## src/rtl/reset_sequencer.sv

```systemverilog
// rtl/reset_sequencer.sv - key debounce, PLL-lock gating and ordered multi-domain reset release
module reset_sequencer #(
    parameter int NUM_DOMAINS     = 3,
    parameter int DEBOUNCE_CYCLES = 500000,
    parameter int STAGE_CYCLES    = 1024,
    parameter int READY_TIMEOUT   = 5000000
) (
    input  logic                   clk,
    input  logic                   rst,
    input  logic                   key_n,
    input  logic                   pll_lock,
    input  logic [NUM_DOMAINS-1:0] stage_ready,
    output logic [NUM_DOMAINS-1:0] rst_n_out,
    output logic                   seq_done,
    output logic                   key_state,
    output logic                   fault
);
    localparam int DW   = $clog2(DEBOUNCE_CYCLES);
    localparam int IW   = (NUM_DOMAINS > 1) ? $clog2(NUM_DOMAINS) : 1;
    localparam int CMAX = (STAGE_CYCLES > READY_TIMEOUT) ? STAGE_CYCLES : READY_TIMEOUT;
    localparam int CW   = (CMAX > 1) ? $clog2(CMAX) : 1;

    localparam logic [DW-1:0] DB_LAST    = DW'(DEBOUNCE_CYCLES - 1);
    localparam logic [IW-1:0] IDX_LAST   = IW'(NUM_DOMAINS - 1);
    localparam logic [CW-1:0] STAGE_LAST = CW'(STAGE_CYCLES - 1);
    localparam logic [CW-1:0] TMO_LAST   = CW'(READY_TIMEOUT - 1);

    typedef enum logic [2:0] {
        S_HOLD,
        S_WAIT_LOCK,
        S_DELAY,
        S_WAIT_READY,
        S_RUN
    } state_t;

    state_t                 r_state;
    state_t                 w_state_nxt;
    logic [1:0]             r_key_sync;
    logic [1:0]             r_lock_sync;
    logic [NUM_DOMAINS-1:0] r_ready_m;
    logic [NUM_DOMAINS-1:0] r_ready_s;
    logic [DW-1:0]          r_db_cnt;
    logic                   r_key_state;
    logic [IW-1:0]          r_idx;
    logic [CW-1:0]          r_cnt;
    logic [NUM_DOMAINS-1:0] r_rst_n;
    logic                   r_fault;

    logic                   w_key_pressed;
    logic                   w_lock_s;
    logic                   w_key_rise;
    logic [NUM_DOMAINS-1:0] w_sel;
    logic                   w_ready_sel;
    logic                   w_release;
    logic                   w_advance;
    logic                   w_set_fault;

    always_ff @(posedge clk) begin
        if (rst) begin
            r_key_sync  <= 2'b11;
            r_lock_sync <= 2'b00;
            r_ready_m   <= '0;
            r_ready_s   <= '0;
        end else begin
            r_key_sync  <= {r_key_sync[0], key_n};
            r_lock_sync <= {r_lock_sync[0], pll_lock};
            r_ready_m   <= stage_ready;
            r_ready_s   <= r_ready_m;
        end
    end

    assign w_key_pressed = ~r_key_sync[1];
    assign w_lock_s      = r_lock_sync[1];
    assign w_key_rise    = w_key_pressed && !r_key_state && (r_db_cnt == DB_LAST);
    assign w_sel         = NUM_DOMAINS'(1) << r_idx;
    assign w_ready_sel   = |(r_ready_s & w_sel);

    // Any stable deviation from the accepted level must persist DEBOUNCE_CYCLES edges to flip it
    always_ff @(posedge clk) begin
        if (rst) begin
            r_db_cnt    <= '0;
            r_key_state <= 1'b0;
        end else if (w_key_pressed == r_key_state) begin
            r_db_cnt    <= '0;
        end else if (r_db_cnt == DB_LAST) begin
            r_db_cnt    <= '0;
            r_key_state <= ~r_key_state;
        end else begin
            r_db_cnt    <= r_db_cnt + 1'b1;
        end
    end

    always_ff @(posedge clk) begin
        if (rst) begin
            r_state <= S_HOLD;
        end else begin
            r_state <= w_state_nxt;
        end
    end

    // Key abort outranks lock loss so a user reset never leaves a fault behind
    always_comb begin
        w_state_nxt = r_state;
        w_release   = 1'b0;
        w_advance   = 1'b0;
        w_set_fault = 1'b0;
        if (r_state != S_HOLD && r_key_state) begin
            w_state_nxt = S_HOLD;
        end else if (!w_lock_s && (r_state == S_DELAY || r_state == S_WAIT_READY
                                   || r_state == S_RUN)) begin
            w_state_nxt = S_HOLD;
            w_set_fault = 1'b1;
        end else begin
            case (r_state)
                S_HOLD: begin
                    if (!r_key_state) w_state_nxt = S_WAIT_LOCK;
                end
                S_WAIT_LOCK: begin
                    if (w_lock_s) w_state_nxt = S_DELAY;
                end
                S_DELAY: begin
                    if (r_cnt == STAGE_LAST) begin
                        w_release   = 1'b1;
                        w_state_nxt = S_WAIT_READY;
                    end
                end
                S_WAIT_READY: begin
                    if (w_ready_sel) begin
                        if (r_idx == IDX_LAST) begin
                            w_state_nxt = S_RUN;
                        end else begin
                            w_advance   = 1'b1;
                            w_state_nxt = S_DELAY;
                        end
                    end else if (r_cnt == TMO_LAST) begin
                        w_set_fault = 1'b1;
                        w_state_nxt = S_HOLD;
                    end
                end
                S_RUN: begin
                    w_state_nxt = S_RUN;
                end
                default: begin
                    w_state_nxt = S_HOLD;
                end
            endcase
        end
    end

    always_ff @(posedge clk) begin
        if (rst) begin
            r_idx   <= '0;
            r_cnt   <= '0;
            r_rst_n <= '0;
            r_fault <= 1'b0;
        end else begin
            if (w_key_rise) begin
                r_fault <= 1'b0;
            end else if (w_set_fault) begin
                r_fault <= 1'b1;
            end
            if (w_state_nxt == S_HOLD) begin
                r_idx   <= '0;
                r_cnt   <= '0;
                r_rst_n <= '0;
            end else if (w_release) begin
                r_rst_n <= r_rst_n | w_sel;
                r_cnt   <= '0;
            end else if (w_advance) begin
                r_idx   <= r_idx + 1'b1;
                r_cnt   <= '0;
            end else if (r_state == S_DELAY || r_state == S_WAIT_READY) begin
                r_cnt   <= r_cnt + 1'b1;
            end else begin
                r_cnt   <= '0;
            end
        end
    end

    always_comb begin
        seq_done  = (r_state == S_RUN);
        rst_n_out = r_rst_n;
        key_state = r_key_state;
        fault     = r_fault;
    end
endmodule
```

## config.mk

```make
export PLATFORM = asap7
export DESIGN_NAME = reset_sequencer
export DESIGN_NICKNAME = d
export VERILOG_FILES = /design/src/rtl/reset_sequencer.sv
export SDC_FILE = /design/constraint.sdc
export NUM_CORES = 1
export LEC_CHECK = 0
export ABC_AREA = 1
export BUFFER_PORTS_ARGS = -buffer_cell BUFx2_ASAP7_75t_R
export CAP_MARGIN = 20
export CORE_ASPECT_RATIO = 2
export CORE_UTILIZATION = 40
export CORNER = WC
export DETAILED_ROUTE_END_ITERATION = 10
export GPL_ROUTABILITY_DRIVEN = 0
export HOLD_SLACK_MARGIN = 5.0
export PLACE_DENSITY_LB_ADDON = 0.12
export SYNTH_ARGS = -nofsm -noshare
export SYNTH_HDL_FRONTEND = slang
export SYNTH_SLANG_ARGS = --single-unit
```

## constraint.sdc

```tcl
# times in ps, capacitances in fF
create_clock -name clk -period 590 [get_ports clk]
set_clock_uncertainty 10 [all_clocks]
set_input_delay 59 -clock clk [delete_from_list [all_inputs] [get_ports clk]]
set_output_delay 59 -clock clk [all_outputs]
set_load 5 [all_outputs]
```

Word-level counts from Yosys, hierarchy flattened
Index checks and enable logic that the tools add are counted.
{"block": "op_classes", "order_cmp": 0, "n_reduce_logical": 18, "bitwise": 7, "add_sub_neg": 3, "n_mul": 0, "div_mod_pow": 0, "n_eq_ne": 9, "shifts": 1, "mux": 23}
{"op": "$mux W3", "n": 8}
{"op": "$add A23 B1 Y23 const B", "n": 1}
{"op": "$eq A23 B10 Y1 const B", "n": 1}
{"op": "$eq A23 B23 Y1 const B", "n": 1}
{"op": "$add A19 B1 Y19 const B", "n": 1}
{"op": "$eq A19 B19 Y1 const B", "n": 1}
{"op": "$pmux W3 S5", "n": 1}
{"op": "$mux W1", "n": 14}
{"op": "$eq A3 B2 Y1 const B", "n": 2}
{"op": "$logic_not A3 Y1", "n": 2}
{"op": "$reduce_or A3 Y1", "n": 2}
{"op": "$not A1 Y1", "n": 5}
{"op": "$reduce_or A5 Y1", "n": 1}
{"op": "$logic_and A1 B1 Y1", "n": 4}
{"op": "$reduce_and A2 Y1", "n": 2}
{"op": "$reduce_or A2 Y1", "n": 2}
{"op": "$and A3 B3 Y3", "n": 1}
{"op": "$eq A3 B1 Y1 const B", "n": 1}
{"op": "$eq A3 B3 Y1 const B", "n": 1}
{"op": "$or A3 B3 Y3", "n": 1}
{"op": "$reduce_bool A3 Y1", "n": 1}
{"op": "$shl A1 B2 Y3 const A", "n": 1}
{"op": "$add A2 B1 Y2 const B", "n": 1}
{"op": "$eq A2 B2 Y1 const B", "n": 1}
{"op": "other kinds (3)", "n": 5}
{"block": "totals", "regBits": 62, "mem_bits_rw": 0, "memories": 0, "latch_bits": 0, "mem_bits_ro": 0}

Depth between registers and ports, before layout
Gate-level depths: netlist of the first run.
{"block": "logic_depth", "depth_word": 9, "depth_mapped": 12, "mapped_depth_nobuf": 12}

Worst setup path after synthesis of the first run
Ideal clock, no wire load.
{"block": "synth_timing", "kind": "reg-to-reg", "startpoint": "register r_state[2]", "endpoint": "register r_cnt[1]", "synth_period_minus_slack_ps": 505.9, "arrival_time_ps": 465.8, "slack_ps": 84.1, "t_required_ps": 550.0, "stages_incl_launch_ff": 12, "path_cell_list": "DFFHQNx1 INVx1 NAND2x1 INVx2 OAI21x1 AND2x2 OA21x2 OAI21x1 NAND2x1 OAI21x1 BUFx6f NOR2x1"}
{"element": "from (decl)", "line": "36", "source": "state_t r_state;"}
{"element": "from (signal assigned)", "line": "97", "source": "r_state <= w_state_nxt;"}
{"element": "$eq A3 B3 Y1 (*)"}
{"element": "net seq_done", "line": "14", "source": "output logic seq_done,"}
{"element": "parallel branches: the longest is 5 deep, another holds $pmux W3 S5"}
{"element": "$reduce_or A5 Y1 (no source line) (*)"}
{"element": "to (signal assigned)", "line": "173", "source": "r_cnt <= r_cnt + 1'b1;"}
{"element": "to (decl)", "line": "45", "source": "logic [CW-1:0] r_cnt;"}
Mark *: on every way through the listed nets, which the timed path passes.
A chain may end at the register's enable or synchronous reset.

Worst setup path in the final report of the first run
{"block": "layout_timing", "startpoint": "register r_cnt[0]", "endpoint": "register r_cnt[20]"}
{"block": "layout_via", "elab_chain_cells": 8}
{"element": "$eq A23 B23 Y1", "line": "135", "source": "end else if (r_cnt == TMO_LAST) begin"}
{"element": "$mux W3", "line": "135"}
{"element": "$mux W3", "line": "128", "source": "if (w_ready_sel) begin"}
{"element": "$pmux W3 S5", "line": "114", "source": "case (r_state)"}
{"element": "$mux W3", "line": "109", "source": "end else if (!w_lock_s && (r_state == S_DELAY || r_state == S_WAIT_READY"}
{"element": "$mux W3", "line": "107", "source": "if (r_state != S_HOLD && r_key_state) begin"}
{"element": "$logic_not A3 Y1", "line": "162", "source": "if (w_state_nxt == S_HOLD) begin"}
{"element": "$reduce_or A5 Y1 (no source line)"}
Several ways; a longest one is shown, not always the timed one.

==> results of run 1 <==
-- final cells by class --
class,instances,area (µm²)
clock buffer,14,1.589
multi-input combinational,229,24.33
inverter,48,2.114
clock inverter,2,0.1458
tap,110,3.208
fill,592,59.62
sequential,62,18.08
timing repair buffer,21,1.575
-- where the power goes --
group          total, mW  internal [mW]  switching, mW  leakage [nW]
clock network     0.0730         0.0385         0.0344          29.2
registers         0.0997         0.0987       0.000804           160
logic            0.00839        0.00350        0.00450           390
total              0.181          0.141         0.0397           579
-- registers in the layout, indices dropped and copies added, names as in the netlist, 2 cells and up --
register,count
r_ready_s,3
r_state,3
r_ready_m,3
r_idx,2
r_db_cnt,19
r_key_sync,2
rst_n_out,3
r_lock_sync,2
r_cnt,23
-- Yosys cell counts --
library cell  instances
NOR3x1                4
NAND2x1              30
AND4x1                5
XOR2x2               13
AND2x2               15
AOI221x1              1
INVx2                 1
BUFx2                 3
AND3x1               23
OR2x2                 3
NAND2x2               3
NOR2x1               60
BUFx6f                2
AOI21x1               5
NAND3x1              10
OR4x1                 4
XNOR2x2               8
OA21x2               11
NOR3x2                1
AOI211x1              1
OA211x2               1
INVx1                47
NOR2x2                5
OR3x1                 6
OAI21x1              12
AO21x1                6
DFFHQNx1             62
AND5x1                2
-- worst max path at each step --
stage	to	slack (ps)
floorplan	r_cnt[1]	84
global placement	r_cnt[20]	70
detailed placement	r_cnt[20]	62
CTS	r_cnt[20]	58
global route	r_cnt[18]	33
finish	r_cnt[20]	59
-- per-stage QoR --
stage / std cells / util / instance area, µm² / power, mW / hold WS (ps)
2_1_floorplan: 344 / - / 45.04 / 0.1101 / 57.36
6_report: 486 / 0.4613 / 51.04 / 0.1810 / 13.86
3_5_place_dp: 464 / 0.4416 / 48.87 / 0.1113 / 60.29
4_1_cts: 486 / 0.4613 / 51.04 / 0.1828 / 10.48
3_3_place_gp: 464 / 0.4416 / 48.87 / 0.1113 / 59.12
5_1_grt: 486 / 0.4613 / 51.04 / 0.1863 / 7.213
-- timing repair --
item | 4_1_cts | 5_1_grt
setup buffers | 0 | 0
hold buffers | 6 | 0
endpoints found under the hold margin | 12 | 0
-- cell usage in the layout, fill, tap and decap left out, types with 8 or more instances in the layout --
master	synthesis	layout
AND2x2	15	15
AND3x1	23	23
BUFx2	3	22
BUFx4	0	9
DFFHQNx1	62	62
INVx1	47	47
NAND2x1	30	30
NAND3x1	10	10
NOR2x1	60	60
OA21x2	11	11
OAI21x1	12	12
XNOR2x2	8	8
XOR2x2	13	13
-- cell families (layout without fill, tap and decap cells) --
group	after synthesis	in the layout	share of synthesized area
buffers and inverters	53	85	0.05827
xor gates and xnor gates	21	21	0.07478
and+or+nand+nor	171	171	0.3739
DFF	62	62	0.4014
AOI/OAI and AO/OA	37	37	0.09162
-- worst max-delay path, delay by kind of cell (launching register included) --
| kind | cells | cell delay, ps |
|---|---|---|
| AND/OR/NAND/NOR | 9 | 286 |
| flip-flops | 1 | 103 |
| buffers and inverters | 1 | 68 |
| AO/OA/AOI/OAI | 2 | 49 |
-- routing by layer --
| layer | GRT usage | vias to the layer above | share of wire |
|---|---|---|---|
| M2 | 0.1001 | 1424 | 0.34 |
| M3 | 0.1474 | 63 | 0.60 |
| M7 | 0 | - | 0 |
| M5 | 0.02682 | 0 | 0.035 |
| M6 | 0 | 0 | 0 |
| M4 | 0.01807 | 20 | 0.032 |
| M1 | - | 1144 | - |
==> flow_metrics.env, run 1 <==
export IMPL_synthTopCellsByArea="DFFHQNx1 (40%), NOR2x1 (12%), NAND2x1 (5.8%)"
export IMPL_setup_worst_path_end_class="flip-flop"
export IMPL_cts_root_buf="BUFx4"
export IMPL_ant_nets=0
export IMPL_fin_nets=378
export IMPL_cellPowerDensity_nw_per_um2=3547
export IMPL_fmax_ghz=1.884
export IMPL_ys_ff_latch=62
export IMPL_finalSetupTns_ps=0
export IMPL_coreArea_um2=110.7
export IMPL_cpMostUsedCell="NAND2x2"
export IMPL_wl_m4_um=23
export IMPL_routed_wl_m3_um=429
export IMPL_cts_sinks=62
export IMPL_num_vias=2651
export IMPL_die_area_um2=161.6
export IMPL_drc_errors=0
export IMPL_slew_viol_final=0
export IMPL_min_delay_start="pll_lock"
export IMPL_firstDrtPassIters=3
export IMPL_cts_tree="built"
export IMPL_io_buffers=12
export IMPL_grt_pass1_vias=2717
export IMPL_worstPathMaxFanout=23
export IMPL_yosys_area_top_type="DFFHQNx1"
export IMPL_holdCritPathClass="in -> reg"
export IMPL_ys_types=28
export IMPL_grt_overflow=0
export IMPL_cap_violations=0
export IMPL_finalCritPeriodShare=0.8998
export IMPL_ir_worst_vdd_mv=1.028
export IMPL_routed_wl_um=720
export IMPL_drt_iter0_drc=39
export IMPL_ctsResizeCount=0
export IMPL_finalHoldViolations=0
export IMPL_startpoint="r_cnt[0]"
export IMPL_worstPathArrival_ps=607
export IMPL_finalSetupViolations=0
export IMPL_rr_worst_depth=12
export IMPL_cts_made_buffers=9
export IMPL_crit_chain="NOR2x2, NAND2x2, NOR2x2, NAND2x2, NOR3x2, NAND2x2, NOR2x1, OAI21x1, NAND2x1, OAI21x1, BUFx5, NOR2x1"
export IMPL_start_util=0.4070
export IMPL_rr_startpoint="r_cnt[0]"
export IMPL_die_w_um=9.503
export IMPL_start_kind="flip-flop"
export IMPL_worstMarginPinSlew_ps=127.4
export IMPL_hold_depth=3
export IMPL_grt_pass1_wl_um=1212
export IMPL_synthCells=344
export IMPL_clock_latency_ps=89
export IMPL_post_drt_wl_per_cell_um=1.481
export IMPL_slowest_stage="DFFHQNx1"
export IMPL_p_leak_nw=578.9
export IMPL_dpl_hpwl_um=560.3
export IMPL_yosys_warnings=1
export IMPL_htree_num_levels=3
export IMPL_synth_top_area_frac=0.4014
export IMPL_clk_path_buf_depth=2
export IMPL_setup_ws_ps=59.11
export IMPL_ff2ff_setup_slack_ps=59
export IMPL_crit_required_ps=666
export IMPL_synth_nets=351
export IMPL_via_per_inst=5.455
export IMPL_syn_avg_cell_area_um2=0.1309
export IMPL_rows=55
export IMPL_layout_min_cycle_time_ps=530.9
export IMPL_wl_m2_um=242
export IMPL_grt_setup_unrepaired="no"
export IMPL_status="finished clean"
export IMPL_io_pin_count=13
export IMPL_num_antenna_cells=0
export IMPL_post_place_ws_ps=62.21
export IMPL_cp_slowest_stage_delay_ps=103
export IMPL_relSlewSlack=0.6020
export IMPL_final_layout_size_suffix_gt1_frac=0.2606
export IMPL_grtUsageTotal=0.06103
export IMPL_path_class="reg -> reg"
export IMPL_r2r_end="r_cnt[20]"
export IMPL_ys_seq_area_frac=0.4014
export IMPL_area_delta_synth_final_pct=13.34
export IMPL_clk_pin_slew_ps=32
export IMPL_synth_area_um2=45.04
export IMPL_grt_start_max_net_pins=24
export IMPL_die_h_um=17.01
export IMPL_hold_path_end="r_lock_sync[0]"
No activity file was read; power rests on OpenSTA's default activity.
==> inputs of run 2 (changes only) <==
--- a/config.mk
+++ b/config.mk
@@ -8,6 +8,8 @@
 export ABC_AREA = 1
 export BUFFER_PORTS_ARGS = -buffer_cell BUFx2_ASAP7_75t_R
 export CAP_MARGIN = 20
+export CELL_PAD_IN_SITES_DETAIL_PLACEMENT = 1
+export CELL_PAD_IN_SITES_GLOBAL_PLACEMENT = 1
 export CORE_ASPECT_RATIO = 2
 export CORE_UTILIZATION = 40
 export CORNER = WC
==> run 2 against run 1 <==
First-iteration DRC count is 44% lower. Combinational power is 2.5% higher. Via count is 1.7% lower. Count of clock-buffer cells in the layout is 2 lower. Largest power group unchanged. Final area is 1.6% higher. Die area stayed put. Worst hold slack worse by 2.2 ps. Non-clock buffer count is 2 higher. Critical endpoint unchanged. Sequential share of layout area is 0.55 points lower. Total power is 13% higher. Largest cell class unchanged.
==> flow_metrics.env, run 2 (same netlist as run 1, synthesis figures left out) <==
export IMPL_status="finished clean"
export IMPL_die_h_um=17.01
export IMPL_ctsHoldBuffers=6
export IMPL_slew_viol_final=0
export IMPL_die_area_um2=161.6
export IMPL_die_w_um=9.503
export IMPL_grt_start_max_net_pins=24
export IMPL_cts_root_buf="BUFx4"
export IMPL_ir_worst_vdd_mv=0.9718
export IMPL_p_leak_nw=597.8
export IMPL_crit_required_ps=665
export IMPL_fmax_ghz=1.899
export IMPL_finalSetupTns_ps=0
export IMPL_clk_pin_slew_ps=34
export IMPL_routed_wl_um=753
export IMPL_worstMarginPinSlew_ps=124.2
export IMPL_holdCritPathClass="in -> reg"
export IMPL_grtUsageTotal=0.06408
export IMPL_clk_path_buf_depth=2
export IMPL_grt_pass1_vias=2816
export IMPL_largest_reg_flops=23
export IMPL_htree_num_levels=3
export IMPL_rr_startpoint="r_cnt[0]"
export IMPL_dpl_hpwl_um=592.1
export IMPL_largestRegisters="r_cnt x23, r_db_cnt x19"
export IMPL_firstDrtPassIters=3
export IMPL_top_register="r_cnt"
export IMPL_layout_commonest_cell="DFFHQNx1"
export IMPL_num_antenna_cells=0
export IMPL_cpMostUsedCell="NAND2x2"
export IMPL_path_class="reg -> reg"
export IMPL_cts_sinks=62
export IMPL_relSlewSlack=0.6119
export IMPL_crit_chain="NOR2x2, NAND2x2, NOR2x2, NAND2x2, NOR3x2, NAND2x2, NOR2x1, OAI21x1, NAND2x1, OAI21x1, BUFx6f, NOR2x1"
export IMPL_min_delay_start="stage_ready[2]"
export IMPL_finalSetupViolations=0
export IMPL_io_pin_count=13
export IMPL_post_drt_wl_per_cell_um=1.543
export IMPL_grt_overflow=0
export IMPL_clock_latency_ps=91
export IMPL_cap_violations=0
export IMPL_setup_worst_path_end_class="flip-flop"
export IMPL_final_layout_size_suffix_gt1_frac=0.2646
export IMPL_finalCritPeriodShare=0.8927
export IMPL_cts_made_buffers=9
export IMPL_coreArea_um2=110.7
export IMPL_hold_depth=3
export IMPL_final_cells=488
export IMPL_layout_min_cycle_time_ps=526.7
export IMPL_ff2ff_setup_slack_ps=63
export IMPL_cp_slowest_stage_delay_ps=103
export IMPL_rr_worst_depth=12
export IMPL_r2r_end="r_cnt[20]"
export IMPL_start_kind="flip-flop"
export IMPL_cts_setup_buffers=0
export IMPL_dp_cells=464
export IMPL_grt_setup_unrepaired="no"
export IMPL_cellPowerDensity_nw_per_um2=3931
export IMPL_fin_nets=380
export IMPL_worstPathArrival_ps=602
export IMPL_layout_common_cells="DFFHQNx1 (62), NOR2x1 (60), INVx1 (47)"
export IMPL_cts_tree="built"
export IMPL_multiInputGateArea_um2=24.33
export IMPL_ctsResizeCount=0
export IMPL_num_vias=2607
export IMPL_drc_errors=0
export IMPL_finalHoldViolations=0
export IMPL_rows=55
export IMPL_drt_iter0_drc=22
export IMPL_start_util=0.4070
export IMPL_area_delta_synth_final_pct=15.12
export IMPL_via_per_inst=5.342
export IMPL_grt_pass1_wl_um=1279
export IMPL_worstPathMaxFanout=23
export IMPL_num_fill_cells=724
export IMPL_slowest_stage="DFFHQNx1"
export IMPL_io_buffers=12
export IMPL_regArea_um2=18.08
export IMPL_ant_nets=0
export IMPL_hold_path_end="r_ready_m[2]"
-- run 2: changes by cell type in the layout (fill, tap and decap cells not counted) --
cell / previous run / this run
BUFx24: 0 / 2
BUFx10: 2 / 1
BUFx4f: 1 / 0
BUFx5: 1 / 0
BUFx6f: 0 / 1
INVx5: 0 / 1
INVx6: 0 / 1
-- run 2: layer usage --
metal  wire [µm]  track usage
M5            29      0.02940
M7             0            0
M4            17      0.01575
M2           250       0.1064
M3           456       0.1552
M6             0            0
-- run 2: worst max-delay path by stage --
| stage | startpoint | cells after the start | endpoint |
|---|---|---|---|
| global placement | r_cnt[0] | 12 | r_cnt[20] |
| detailed placement | r_cnt[0] | 12 | r_cnt[20] |
| floorplan | r_state[2] | 11 | r_cnt[1] |
| finish | r_cnt[0] | 12 | r_cnt[20] |
| global route | r_cnt[0] | 12 | r_cnt[20] |
| CTS | r_cnt[0] | 12 | r_cnt[20] |
-- run 2: final cells by class --
| type | instances | area share |
|---|---|---|
| Sequential cell | 62 | 0.3487 |
| Tap cell | 110 | 0.06187 |
| Timing Repair Buffer | 23 | 0.03375 |
| Clock buffer | 12 | 0.03853 |
| Inverter | 48 | 0.04078 |
| Multi-Input combinational cell | 229 | 0.4693 |
| Clock inverter | 4 | 0.007030 |
-- run 2: report_power, final --
| group | internal, mW | switching, mW | total (mW) |
|---|---|---|---|
| Combinational | 0.00364 | 0.00457 | 0.00860 |
| Sequential | 0.0985 | 0.000809 | 0.0995 |
| Clock | 0.0565 | 0.0391 | 0.0957 |
-- run 2: worst max-delay path: cells and delay by family, from the launching register on --
family | cells | cell delay, ps
AO/OA/AOI/OAI | 2 | 56
AND/OR/NAND/NOR | 9 | 285
buffers and inverters | 1 | 56
flip-flops | 1 | 103
-- run 2: per-stage QoR --
stage	power (mW)	setup slack, ps	instance area, µm²	hold WS [ps]	utilization
2_1_floorplan	0.1101	84.15	45.04	57.36	-
3_3_place_gp	0.1114	75.51	48.90	61.08	0.4419
3_5_place_dp	0.1114	67.13	48.90	60.16	0.4419
4_1_cts	0.2052	59.99	51.70	8.327	0.4672
5_1_grt	0.2092	40.07	51.85	5.482	0.4685
6_report	0.2038	63.32	51.85	11.66	0.4685
==> inputs of run 3 (changes only) <==
--- a/config.mk
+++ b/config.mk
@@ -16,7 +16,8 @@
 export DETAILED_ROUTE_END_ITERATION = 10
 export GPL_ROUTABILITY_DRIVEN = 0
 export HOLD_SLACK_MARGIN = 5.0
-export PLACE_DENSITY_LB_ADDON = 0.12
+export PLACE_DENSITY_LB_ADDON = 0.1
+export REMOVE_ABC_BUFFERS = 1
 export SYNTH_ARGS = -nofsm -noshare
 export SYNTH_HDL_FRONTEND = slang
 export SYNTH_SLANG_ARGS = --single-unit
==> run 3 against run 2 <==
Worst setup slack lost 13 ps. Count of clock-buffer cells in the layout up 2. Cell count decreased by 0.41%. Maximum frequency is 2.4% lower. Global-route usage increased by 0.18 points. Highest routed layer unchanged.
==> flow_metrics.env, run 3 (same netlist as run 1, synthesis figures left out) <==
export IMPL_grt_overflow=0
export IMPL_fin_nets=378
export IMPL_grt_pass1_wl_um=1300
export IMPL_cts_sinks=62
export IMPL_layout_commonest_cell="DFFHQNx1"
export IMPL_post_drt_wl_per_cell_um=1.609
export IMPL_holdWs_ps=14.72
export IMPL_drt_iter0_drc=26
export IMPL_layout_common_cells="DFFHQNx1 (62), NOR2x1 (60), INVx1 (47)"
export IMPL_start_kind="flip-flop"
export IMPL_p_leak_nw=577.4
export IMPL_gr_usage_m4=0.01626
export IMPL_coreArea_um2=110.7
export IMPL_rows=55
export IMPL_cts_root_buf="BUFx4"
export IMPL_cp_slowest_stage_delay_ps=103
export IMPL_largest_reg_flops=23
export IMPL_grtUsageTotal=0.06589
export IMPL_slowest_stage="DFFHQNx1"
export IMPL_finalCritPeriodShare=0.9148
export IMPL_finalHoldViolations=0
export IMPL_io_buffers=12
export IMPL_top_register="r_cnt"
export IMPL_routed_wl_um=782
export IMPL_path_buf_inv=1
export IMPL_cts_tree="built"
export IMPL_total_power_uw=179.7
export IMPL_start_util=0.4070
export IMPL_via_per_inst=5.368
export IMPL_drc_errors=0
export IMPL_crit_chain="NOR2x2, NAND2x2, NOR2x2, NAND2x2, NOR3x2, NAND2x2, NOR2x1, OAI21x1, NAND2x1, OAI21x1, BUFx5, NOR2x1"
export IMPL_firstDrtPassIters=3
export IMPL_worstMarginPinSlew_ps=133.3
export IMPL_finalSetupViolations=0
export IMPL_finalSetupTns_ps=0
export IMPL_worstPathArrival_ps=610
export IMPL_wl_m2_um=254
export IMPL_num_vias=2609
export IMPL_grt_pass1_vias=2838
export IMPL_ant_nets=0
export IMPL_ir_worst_vdd_mv=0.8519
export IMPL_num_antenna_cells=0
export IMPL_cap_violations=0
export IMPL_clk_pin_slew_ps=33
export IMPL_die_w_um=9.503
export IMPL_path_delay_family="simple AND/OR/NAND/NOR gates"
export IMPL_largestRegisters="r_cnt x23, r_db_cnt x19"
export IMPL_dpl_hpwl_um=622.7
export IMPL_grt_util_m3=0.1665
export IMPL_fmax_ghz=1.853
export IMPL_wl_m4_um=18
export IMPL_routed_wl_m3_um=486
export IMPL_holdCritPathClass="in -> reg"
export IMPL_area_delta_synth_final_pct=13.24
export IMPL_die_area_um2=161.6
export IMPL_cts_made_buffers=9
export IMPL_path_class="reg -> reg"
export IMPL_cellPowerDensity_nw_per_um2=3523
export IMPL_clock_latency_ps=89
export IMPL_relSlewSlack=0.5835
export IMPL_cpMostUsedCell="NAND2x2"
export IMPL_num_fill_cells=735
export IMPL_worstPathMaxFanout=23
export IMPL_status="finished clean"
export IMPL_final_layout_size_suffix_gt1_frac=0.2606
export IMPL_htree_num_levels=3
export IMPL_clk_path_buf_depth=2
export IMPL_grt_busiest_layer="M3"
export IMPL_setup_worst_path_end_class="flip-flop"
export IMPL_die_h_um=17.01
export IMPL_grt_start_max_net_pins=24
export IMPL_layout_min_cycle_time_ps=539.7
export IMPL_crit_required_ps=660
export IMPL_io_pin_count=13
export IMPL_m2_usage=0.1054
export IMPL_grt_setup_unrepaired="no"
export IMPL_slew_viol_final=0
## run 3: metrics by stage
stage	instances	area, µm²	worst slack [ps]	util
floorplan	339	44.53	-30.96	-
global placement	464	48.87	70.30	0.4416
detailed placement	464	48.87	62.34	0.4416
CTS	486	51.00	52.14	0.4609
global route	486	51.00	29.90	0.4609
finish	486	51.00	50.28	0.4609
## run 3: area by class of cell
| type | instances | area [µm²] | share of cell area |
|---|---|---|---|
| well taps | 110 | 3.208 | 0.06289 |
| clock buffers | 14 | 1.545 | 0.03030 |
| inverters | 48 | 2.114 | 0.04145 |
| clock inverters | 2 | 0.1458 | 0.002859 |
| repair buffers | 21 | 1.575 | 0.03087 |
| flip-flops and latches | 62 | 18.08 | 0.3545 |
| multi-input cells | 229 | 24.33 | 0.4771 |
## run 3: repair_timing
action                    CTS  global route
hold endpoints to repair   12             0
hold buffers                6             0
setup buffers               0             0
resized for setup           0             0
## run 3: worst paths after layout
| path | startpoint | endpoint | slack, ps | depth (start not counted) |
|---|---|---|---|---|
| worst min register to register | r_key_sync[0] | r_key_sync[1] | 60 | 1 |
| worst min-delay path | pll_lock | r_lock_sync[0] | 15 | 3 |
| worst max-delay path | r_cnt[0] | r_cnt[20] | 50 | 12 |
| worst max register to register | r_cnt[0] | r_cnt[20] | 50 | 12 |
## run 3: power by group
part | internal, mW | switching, mW | leakage (nW)
registers | 0.0987 | 0.000850 | 160
clock network | 0.0365 | 0.0349 | 27.8
logic | 0.00351 | 0.00466 | 390
total | 0.139 | 0.0404 | 577
## run 3: worst min-delay path, cell delays in order
cell	delay, ps
BUFx2	23
BUFx2	26
AND2x2	28
## run 3: layer usage
| layer | vias up | part of all wire |
|---|---|---|
| M7 | - | 0 |
| M6 | 0 | 0 |
| M5 | 0 | 0.028 |
| M4 | 18 | 0.023 |
| M3 | 40 | 0.62 |
| M2 | 1407 | 0.32 |
| M1 | 1144 | - |
